File: src/rtl/riscv_pkg.sv
// RV32I encoding constants shared by the instruction encoder and the control unit decode.
package riscv_pkg;

  localparam logic [6:0]  OPC_OPIMM  = 7'b0010011;
  localparam logic [6:0]  OPC_BRANCH = 7'b1100011;
  localparam logic [2:0]  F3_ADDI    = 3'b000;
  localparam logic [2:0]  F3_BNE     = 3'b001;
  localparam logic [31:0] NOP_WORD   = 32'h00000013;

  typedef enum logic [1:0] {
    ENC_NOP  = 2'b00,
    ENC_ADDI = 2'b01,
    ENC_BNE  = 2'b10,
    ENC_RSVD = 2'b11
  } enc_op_t;

endpackage

File: src/rtl/instr_fifo.sv
// Synchronous FIFO buffering encoded instruction words; the head reads as zero when empty.
module instr_fifo #(
  parameter int WIDTH = 32,
  parameter int DEPTH = 4,
  localparam int AW = $clog2(DEPTH)
) (
  input  logic             clk,
  input  logic             rst_n,
  input  logic             push,
  input  logic [WIDTH-1:0] din,
  input  logic             pop,
  output logic [WIDTH-1:0] dout,
  output logic             full,
  output logic             empty,
  output logic [AW:0]      count
);

  logic [WIDTH-1:0] mem [DEPTH];
  logic [AW-1:0]    wr_ptr;
  logic [AW-1:0]    rd_ptr;

  assign full  = (count == (AW+1)'(DEPTH));
  assign empty = (count == '0);
  assign dout  = empty ? '0 : mem[rd_ptr];

  // Pointers wrap naturally because DEPTH is a power of two.
  always_ff @(posedge clk or negedge rst_n) begin
    if (!rst_n) begin
      wr_ptr <= '0;
      rd_ptr <= '0;
      count  <= '0;
      for (int i = 0; i < DEPTH; i++) mem[i] <= '0;
    end else begin
      if (push) begin
        mem[wr_ptr] <= din;
        wr_ptr      <= wr_ptr + AW'(1);
      end
      if (pop) rd_ptr <= rd_ptr + AW'(1);
      case ({push, pop})
        2'b10:   count <= count + (AW+1)'(1);
        2'b01:   count <= count - (AW+1)'(1);
        default: count <= count;
      endcase
    end
  end

endmodule

File: src/rtl/instr_encoder.sv
// Encodes NOP/ADDI/BNE micro-op requests into RV32I words and streams them with byte addresses.
module instr_encoder
  import riscv_pkg::*;
#(
  parameter int DATA_WIDTH = 32,
  parameter int ADDR_WIDTH = 8,
  parameter int FIFO_DEPTH = 4
) (
  input  logic                        clk,
  input  logic                        rst_n,
  input  logic                        in_valid,
  output logic                        in_ready,
  input  logic [1:0]                  op,
  input  logic [4:0]                  rd,
  input  logic [4:0]                  rs1,
  input  logic [4:0]                  rs2,
  input  logic [12:0]                 imm,
  input  logic                        err_clr,
  output logic                        out_valid,
  input  logic                        out_ready,
  output logic [DATA_WIDTH-1:0]       out_instr,
  output logic [ADDR_WIDTH-1:0]       out_addr,
  output logic [$clog2(FIFO_DEPTH):0] count,
  output logic                        err
);

  enc_op_t               op_e;
  logic                  legal;
  logic [DATA_WIDTH-1:0] word;
  logic                  full;
  logic                  empty;
  logic                  accept;
  logic                  push;
  logic                  pop;

  assign op_e = enc_op_t'(op);

  // ADDI must fit in 12 bits signed; BNE offsets must be halfword aligned.
  always_comb begin
    legal = 1'b0;
    word  = '0;
    case (op_e)
      ENC_NOP: begin
        legal = 1'b1;
        word  = NOP_WORD;
      end
      ENC_ADDI: begin
        legal = (imm[12] == imm[11]);
        word  = {imm[11:0], rs1, F3_ADDI, rd, OPC_OPIMM};
      end
      ENC_BNE: begin
        legal = !imm[0];
        word  = {imm[12], imm[10:5], rs2, rs1, F3_BNE, imm[4:1], imm[11], OPC_BRANCH};
      end
      default: begin
        legal = 1'b0;
        word  = '0;
      end
    endcase
  end

  assign in_ready  = !full;
  assign accept    = in_valid && in_ready;
  assign push      = accept && legal;
  assign out_valid = !empty;
  assign pop       = out_valid && out_ready;

  instr_fifo #(
    .WIDTH(DATA_WIDTH),
    .DEPTH(FIFO_DEPTH)
  ) u_fifo (
    .clk   (clk),
    .rst_n (rst_n),
    .push  (push),
    .din   (word),
    .pop   (pop),
    .dout  (out_instr),
    .full  (full),
    .empty (empty),
    .count (count)
  );

  // A new illegal request outranks a simultaneous clear.
  always_ff @(posedge clk or negedge rst_n) begin
    if (!rst_n) begin
      err      <= 1'b0;
      out_addr <= '0;
    end else begin
      if (accept && !legal) err <= 1'b1;
      else if (err_clr)     err <= 1'b0;
      if (pop) out_addr <= out_addr + ADDR_WIDTH'(4);
    end
  end

endmodule

File: config.mk
export PLATFORM = ihp-sg13g2
export DESIGN_NAME = instr_encoder
export DESIGN_NICKNAME = d
export VERILOG_FILES = /design/src/rtl/riscv_pkg.sv /design/src/rtl/instr_fifo.sv /design/src/rtl/instr_encoder.sv
export SDC_FILE = /design/constraint.sdc
export NUM_CORES = 1
export LEC_CHECK = 0
export ABC_AREA = 1
export BUFFER_PORTS_ARGS = -buffer_cell sg13g2_buf_2
export CORE_ASPECT_RATIO = 1.4
export CORE_MARGIN = 22
export CORE_UTILIZATION = 30
export DETAILED_ROUTE_END_ITERATION = 8
export GPL_TIMING_DRIVEN = 0
export PLACE_DENSITY = 0.56
export SLEW_MARGIN = 15
export SYNTH_ARGS = -nofsm -noshare
export SYNTH_HDL_FRONTEND = slang
export SYNTH_SLANG_ARGS = --single-unit
File: constraint.sdc
create_clock -name clk -period 1.1 [get_ports clk]
set_input_delay 0.11 -clock clk [delete_from_list [all_inputs] [get_ports clk]]
set_output_delay 0.11 -clock clk [all_outputs]
set_load 0.05 [all_outputs]
==> results of run 1 <==
[state kept, by name, summed over array words and instances (netlist names)]
signal,flops
u_fifo.mem,100
u_fifo.wr_ptr,2
err,1
u_fifo.count,3
out_addr,6
u_fifo.rd_ptr,2
[repair_timing]
action,in CTS,in global routing
endpoints found under the setup margin,128,135
hold buffers,3,0
resized for setup,286,128
pin swaps,31,26
setup buffers,52,41
endpoints found under the hold margin,5,0
[per-layer routing]
metal   vias up  wire, um
Metal1     2691         -
Metal2     2720     16800
Metal3      155     13600
Metal4        0      1410
Metal5        -         0
[kinds of logic after synthesis]
| group | synth area share |
|---|---|
| buffers and inverters | 0.0962 |
| other | 0.000710 |
| AO/OA/AOI/OAI | 0.187 |
| AND/OR/NAND/NOR | 0.135 |
| multiplexers | 0.0195 |
| XOR/XNOR | 0.0156 |
| flip-flops | 0.546 |
[synthesized netlist by cell type (all sizes together)]
cell / count
dfrbpq: 114
a21oi: 111
o21ai: 80
inv: 61
nand2: 56
buf: 53
nor2: 52
nand2b: 24
nand3: 18
nor2b: 16
a22oi: 11
mux2: 11
xnor2: 9
xor2: 2
a21o: 1
and2: 1
nand4: 1
or2: 1
tielo: 1
[power by group]
part | total [mW] | switching [mW] | internal [mW]
clock | 6.18 | 1.83 | 4.34
combinational | 12.7 | 6.30 | 6.36
sequential | 8.77 | 0.648 | 8.12
total | 27.6 | 8.78 | 18.8
[cell type report]
| cell class | count | area share |
|---|---|---|
| timing repair buffer | 219 | 0.249 |
| sequential | 114 | 0.325 |
| buffer | 47 | 0.0623 |
| tie | 6 | 0.00253 |
| inverter | 61 | 0.0206 |
| clock buffer | 49 | 0.0874 |
| clock inverter | 14 | 0.00443 |
| multi-input combinational | 394 | 0.249 |
[critical path, delay by kind of cell (launching register included)]
kind	cells	cell delay [ns]
buffers and inverters	5	0.47
AOI/OAI and AO/OA	3	0.27
DFF	1	0.23
[worst max path at each step]
stage                startpoint  slack [ns]              end
2_1_floorplan   u_fifo.count[1]       -0.15  u_fifo.mem[116]
3_3_place_gp              rst_n       -0.77   u_fifo.mem[60]
3_5_place_dp              op[0]       -0.82   u_fifo.mem[22]
4_1_cts        u_fifo.rd_ptr[0]       -0.33     out_instr[6]
5_1_grt        u_fifo.rd_ptr[1]       -0.40    out_instr[12]
6_report       u_fifo.rd_ptr[0]       -0.34    out_instr[16]
==> impl_metrics.toml, run 1 <==
[sta]
max_freq_mhz = 692
setup-tns-final_ns = -30.26
slew_headroom = 0.870
fin_crit_ns = 1.44
fanout_violations = 1
layout_setup_ws_ns = -0.345
report.final.slew_viol_count = 0
finalCritPeriodShare = 1.31
setup_violations = 133
fin_worst_skew_ns = 0.00761
fin_hold_ws_ns = 0.0467
timing_hold_violations_final = 0
worst_pin_slew_ns = 0.325
rsz0062_at_grt = "yes"

[critical_path]
worst-endpoint-arrival_ns = 1.33
crit_path_top_delay_cell = "dfrbpq_2"
start_kind = "register"
r2r_cells = 14
r2r_end = "u_fifo.count[0]"
reg2reg_from = "u_fifo.count[1]"
reg2reg_setup_slack_ns = -0.31
crit_chain = "inv_4 > buf_1 > buf_8 > buf_16 > a21oi_2 > o21ai_1 > a21oi_2 > buf_8"
worstPathMaxFanout = 8
slowest_delay_ns = 0.23
critPathCaptureType = "output port"
crit_required_ns = 0.99
crit_type = "reg -> out"

[yosys]
yosysWarningCount = 1
yosysUniqueCellTypes = 28
synth_seq_cells = 114
syn_area_um2 = 10200
synth.area.top_cells = "dfrbpq_1 55%, a21oi_1 9.1%, o21ai_1 7.1%"
synth_top_area_cell = "dfrbpq_1"
yosys.area.top_type_share = 0.546
synth-seq-area-share = 0.546
syn_inst = 623
syn_area_per_cell_um2 = 16.4

[cts]
clk_path_buf_depth = 3
cts_sinks = 114
cts_tree = "built"
root_buffer = "buf_8"
cts_htree_levels = 5
insertion_delay_ns = 0.37
cts_inserted_buffers = 49
clk_pin_slew_ns = 0.02

[final_layout]
mostFrequentLayoutCell = "dfrbpq_1"
diodes = 0
n_fill_cell = 1798
final_nets = 927
syn_to_final_growth_pct = 68.4
post-route-cell-area_um2 = 17200
regArea_um2 = 5590
final_util = 0.514
layout-drive-gt1-share = 0.457
fin_cells = 904
multi_input_area_um2 = 4280
final_cell_mix = "109 x dfrbpq_1, 102 x buf_8, 83 x a21oi_2"

[die]
nWellTaps = 0
die_x_um = 200
ios = 81
fp.dieH_um = 262
initial_utilization = 0.305
fp-row-count = 57
die_area_um2 = 52500
fp.coreArea_um2 = 33500

[power]
power_density_nw_per_um2 = 1600
finalPower_mw = 27.6
ir_drop_mv = 19.8
leakage_nw = 1220

[global_route]
grtUsageTotal = 0.0768
grt_pass1_wl_um = 43700
antenna_found_initial = 0
grt_overflow_total = 0
busiest_layer = "Metal2"
metal4_usage = 0.00336
grt_pass1_vias = 5661
metal2_usage = 0.191
metal3_usage = 0.120
grt_max_degree = 17

[routing]
vias_per_cell = 6.16
drt_iter0_drc = 244
drc = 0
totalWireLength_um = 31800
route.vias.total = 5566
firstDrtPassIters = 5
avgRoutedWirePerCell_um = 35.2
antenna_left = 0

[worst_hold_path]
hold_path_depth = 4
whs_endpoint = "u_fifo.mem[61]"
min-delay-path-class = "in -> reg"
hold_start = "imm[9]"

[flow_run]
drv_cap = 0

[place]
dp_hpwl_um = 21100
place_ws_ns = -0.817
post_dp_cell_area_um2 = 11700
place_congestion = 0.517
placedCellCount = 758
io_buffers = 73

[status]
status = "complete, but fails checks"
failed_checks = "fanout limit, setup timing"
Power figures use the tool's default switching activity.
==> inputs of run 2 (changes only) <==
Settings changed: CORE_UTILIZATION 30 to 51, PLACE_DENSITY 0.56 to 0.82.
==> run 2 against run 1 <==
  * The run still ends with fanout limit, setup timing unresolved
  * Worst hold slack better by 0.017 ns
  * Global-route usage is 6.1 points higher
  * Core utilization is 37 points higher
  * Design area is 2.1% higher
  * Flip-flop and latch count unchanged
  * Via count is 22% higher
  * Fmax down 2.0%
  * Die area fell by 34%
  * Sequential power rose by 3.4%
  * Clock power up 3.7%
  * Critical path type unchanged
  * Critical endpoint unchanged
==> impl_metrics.toml, run 2 (synthesis gave the netlist of run 1 again) <==
[power]
power_density_nw_per_um2 = 1670
finalPower_mw = 29.3
leakage_nw = 421
ir_drop_mv = 25.4

[final_layout]
diodes = 0
syn_to_final_growth_pct = 71.9
mostFrequentLayoutCell = "dfrbpq_1"
n_fill_cell = 419
final_cell_mix = "109 x dfrbpq_1, 106 x buf_8, 84 x a21oi_2"
final_nets = 940
top_register = "u_fifo.mem"
largest_reg_flops = 100
layout-drive-gt1-share = 0.475
fin_cells = 917
reg_top3 = "u_fifo.mem (100), out_addr (6), u_fifo.count (3)"

[die]
fp-row-count = 44
fp.coreArea_um2 = 19900
fp.dieH_um = 212
die_x_um = 164
die_area_um2 = 34600
nWellTaps = 0
ios = 81
initial_utilization = 0.514

[sta]
rsz0062_at_grt = "yes"
layout_setup_ws_ns = -0.374
fin_crit_ns = 1.47
finalCritPeriodShare = 1.34
fanout_violations = 1
slew_headroom = 0.851
max_freq_mhz = 679
fin_worst_skew_ns = 0.0105
setup_violations = 139
timing_hold_violations_final = 0
report.final.slew_viol_count = 0
worst_pin_slew_ns = 0.373

[cts]
clk_path_buf_depth = 3
cts_tree = "built"
cts_inserted_buffers = 49
cts_sinks = 114
root_buffer = "buf_8"
insertion_delay_ns = 0.38
cts_htree_levels = 5
clk_pin_slew_ns = 0.03

[routing]
drc = 0
firstDrtPassIters = 6
avgRoutedWirePerCell_um = 46.3
route.vias.total = 6765
antenna_left = 0
drt_iter0_drc = 856
vias_per_cell = 7.38
totalWireLength_um = 42500

[status]
failed_checks = "fanout limit, setup timing"
status = "complete, but fails checks"

[global_route]
grt_max_degree = 17
grt_overflow_total = 0
antenna_found_initial = 0
grtUsageTotal = 0.138
grt_pass1_wl_um = 50800
grt_pass1_vias = 6127

[place]
placedCellCount = 760
place_congestion = 0.550
dp_hpwl_um = 19700
io_buffers = 73
place_ws_ns = -0.765

[critical_path]
crit_type = "reg -> out"
start_kind = "register"
critPathCaptureType = "output port"
worst-endpoint-arrival_ns = 1.36
r2r_cells = 12
crit_required_ns = 0.99
worstPathMaxFanout = 8

[worst_hold_path]
hold_path_depth = 4
min-delay-path-class = "in -> reg"

[flow_run]
drv_cap = 0
run 2: through the flow:
step | setup TNS, ns | hold WS [ns] | util | area, um^2
3_5_place_dp | -45.99 | 0.262 | 0.590 | 11700
6_report | -34.72 | 0.0640 | 0.884 | 17600
5_1_grt | -40.66 | 0.0415 | 0.884 | 17600
2_1_floorplan | -14.72 | 0.192 | - | 10600
3_3_place_gp | -74.21 | 0.255 | 0.569 | 11300
4_1_cts | -16.32 | 0.0299 | 0.805 | 16000
run 2: routing by layer:
metal   GRT usage  vias to the layer above  routed length [um]
Metal5          0                        -                  48
Metal4     0.0393                       16                7510
Metal3      0.182                      740               16100
Metal2      0.354                     3299               18800
Metal1          -                     2710                   -
run 2: path summary, 6_finish.rpt:
path | from | end | slack, ns
worst max-delay path | u_fifo.rd_ptr[0] | out_instr[16] | -0.37
worst min-delay path | imm[6] | u_fifo.mem[90] | 0.06
worst max register to register | u_fifo.count[1] | u_fifo.mem[17] | -0.32
worst min register to register | out_addr[7] | out_addr[7] | 0.28
max in group asynchronous | rst_n | u_fifo.mem[124] | 0.15
min in group asynchronous | rst_n | u_fifo.mem[50] | 0.23
run 2: final cells by class:
class,instances,area (um^2),area share
flip-flops and latches,114,5590,0.318
repair buffers,234,4490,0.255
multi-input cells,394,4330,0.247
clock buffers,49,1500,0.0856
plain buffers,45,1170,0.0664
inverters,61,374,0.0213
clock inverters,14,76.2,0.00433
tie cells,6,43.5,0.00248
run 2: report_power, final:
part           internal, mW  switching, mW  total [mW]
Combinational          6.63           7.22        13.9
Clock                  4.35           2.06        6.41
Sequential             8.13          0.947        9.07
run 2: timing repair:
item / in CTS / in global routing
gates resized for setup: 305 / 149
setup buffers: 62 / 52
setup endpoints to repair: 129 / 137
pin swaps: 33 / 43
hold endpoints to repair: 5 / 0
hold buffers: 3 / 0
run 2: worst max-delay path, cell delays in order, from the launching register on:
cell and delay (ns):
dfrbpq_2 0.24, inv_8 0.07, buf_2 0.10, buf_8 0.09, buf_8 0.09, o21ai_1 0.16
a21oi_2 0.12, buf_8 0.11
==> inputs of run 3 (changes only) <==
==> constraint.sdc (replaced) <==
create_clock -name clk -period 1.1 [get_ports clk]
set_input_delay 0.165 -clock clk [delete_from_list [all_inputs] [get_ports clk]]
set_output_delay 0.165 -clock clk [all_outputs]
set_load 0.05 [all_outputs]
==> run 3 against run 2 <==
  * The run still ends with fanout limit, setup timing unresolved
  * Wire length rose by 0.57%
  * First-iteration DRC count fell by 17%
  * Sequential share of layout area barely moved
  * Core utilization fell by 0.10 points
  * Design area fell by 0.11%
  * Sequential power barely moved
  * Critical path depth rose by 8
  * Count of clock-buffer cells in the layout did not move
  * Combinational power barely moved
  * Non-clock buffer count fell by 4
  * Die area did not move
  * Largest power group unchanged
==> impl_metrics.toml, run 3 (synthesis gave the netlist of run 1 again) <==
[status]
status = "complete, but fails checks"
failed_checks = "fanout limit, setup timing"

[die]
nWellTaps = 0
fp-row-count = 44
ios = 81
die_x_um = 164
initial_utilization = 0.514
fp.dieH_um = 212
die_area_um2 = 34600
fp.coreArea_um2 = 19900

[place]
placedCellCount = 760
dp_hpwl_um = 19800
place_ws_ns = -0.850
place_congestion = 0.552
io_buffers = 73

[final_layout]
reg_top3 = "u_fifo.mem (100), out_addr (6), u_fifo.count (3)"
diodes = 0
n_fill_cell = 455
top_register = "u_fifo.mem"
layout-drive-gt1-share = 0.464
largest_reg_flops = 100
mostFrequentLayoutCell = "dfrbpq_1"
final_nets = 936
syn_to_final_growth_pct = 71.7
fin_cells = 913
final_cell_mix = "109 x dfrbpq_1, 102 x buf_8, 88 x a21oi_2"

[critical_path]
worstPathMaxFanout = 8
start_kind = "register"
crit_type = "reg -> reg"
reg2reg_setup_slack_ns = -0.50
reg2reg_from = "u_fifo.count[1]"
r2r_end = "u_fifo.mem[11]"
crit_required_ns = 1.32
critPathCaptureType = "register"
worst-endpoint-arrival_ns = 1.82
startpoint = "u_fifo.count[1]"
r2r_cells = 15

[power]
ir_drop_mv = 33.7
power_density_nw_per_um2 = 1660
leakage_nw = 414
finalPower_mw = 29.2

[global_route]
grt_overflow_total = 0
grt_max_degree = 17
antenna_found_initial = 0
grtUsageTotal = 0.147
grt_pass1_wl_um = 53900
grt_pass1_vias = 6309

[worst_hold_path]
whs_endpoint = "out_addr[4]"
hold_start = "out_ready"
hold_path_depth = 5
min-delay-path-class = "in -> reg"

[sta]
setup-tns-final_ns = -51.95
layout_setup_ws_ns = -0.502
fanout_violations = 1
report.final.slew_viol_count = 0
rsz0062_at_grt = "yes"
slew_headroom = 0.862
fin_crit_ns = 1.60
setup_violations = 139
fin_worst_skew_ns = 0.0156
max_freq_mhz = 624
finalCritPeriodShare = 1.46
worst_pin_slew_ns = 0.345
timing_hold_violations_final = 0

[routing]
drt_iter0_drc = 711
top_layer = "Metal5"
wl_metal4_um = 7500
wl_metal3_um = 15700
firstDrtPassIters = 4
vias_per_cell = 7.42
route.vias.total = 6776
avgRoutedWirePerCell_um = 46.8
wl_metal2_um = 19400
drc = 0
antenna_left = 0
totalWireLength_um = 42700

[cts]
cts_sinks = 114
cts_tree = "built"
root_buffer = "buf_8"
insertion_delay_ns = 0.38
cts_htree_levels = 5
clk_path_buf_depth = 3
cts_inserted_buffers = 49
clk_pin_slew_ns = 0.02

[flow_run]
drv_cap = 0
[run 3: worst max path at each step]
stage | end | slack (ns) | cells after the start
final | u_fifo.mem[11] | -0.50 | 15
after global routing | u_fifo.mem[11] | -0.59 | 15
after CTS | out_instr[1] | -0.38 | 9
after detailed placement | u_fifo.mem[11] | -0.85 | 12
after global placement | out_addr[7] | -0.69 | 1
after floorplan | u_fifo.mem[116] | -0.15 | 10
[run 3: cell type report]
type                       instances  area, um^2  area share
buffer                            45        1180      0.0673
clock buffer                      49        1500      0.0857
clock inverter                    14        76.2     0.00434
inverter                          61         361      0.0206
multi-input combinational        394        4330       0.246
sequential                       114        5590       0.319
tie                                6        43.5     0.00248
timing repair buffer             230        4470       0.255
[run 3: per-layer routing]
metal | GRT usage | vias up
Metal4 | 0.0458 | 24
Metal2 | 0.382 | 3290
Metal3 | 0.188 | 752
Metal1 | - | 2710
Metal5 | 0 | -
[run 3: worst max-delay path: stages, from the launching register on]
cell and delay, ns:
dfrbpq_2 0.19, nor2_2 0.05, buf_2 0.08, buf_2 0.07, nand2_2 0.03, and2_2 0.11
nand2_2 0.10, buf_2 0.11, buf_8 0.08, nor2_2 0.13, buf_8 0.13, buf_16 0.09
buf_16 0.08, buf_16 0.07, nor2_2 0.04, a21oi_2 0.09
[run 3: what timing repair did]
item | 4_1_cts | 5_1_grt
gates resized for setup | 310 | 123
setup buffers | 69 | 43
setup endpoints to repair | 127 | 138
pin swaps | 23 | 31
hold buffers | 2 | 0
hold endpoints to repair | 4 | 0
[run 3: power by group]
part / internal [mW] / total, mW / switching [mW]
Sequential: 8.13 / 9.07 / 0.943
Clock: 4.35 / 6.34 / 2.00
Combinational: 6.54 / 13.8 / 7.27
Total: 19.0 / 29.2 / 10.2
[run 3: through the flow]
stage / util / area [um^2] / hold slack [ns]
3_5_place_dp: 0.593 / 11800 / 0.279
6_report: 0.883 / 17600 / 0.105
3_3_place_gp: 0.572 / 11400 / 0.271
4_1_cts: 0.828 / 16500 / 0.0572
5_1_grt: 0.883 / 17600 / 0.0863
2_1_floorplan: - / 10700 / 0.247
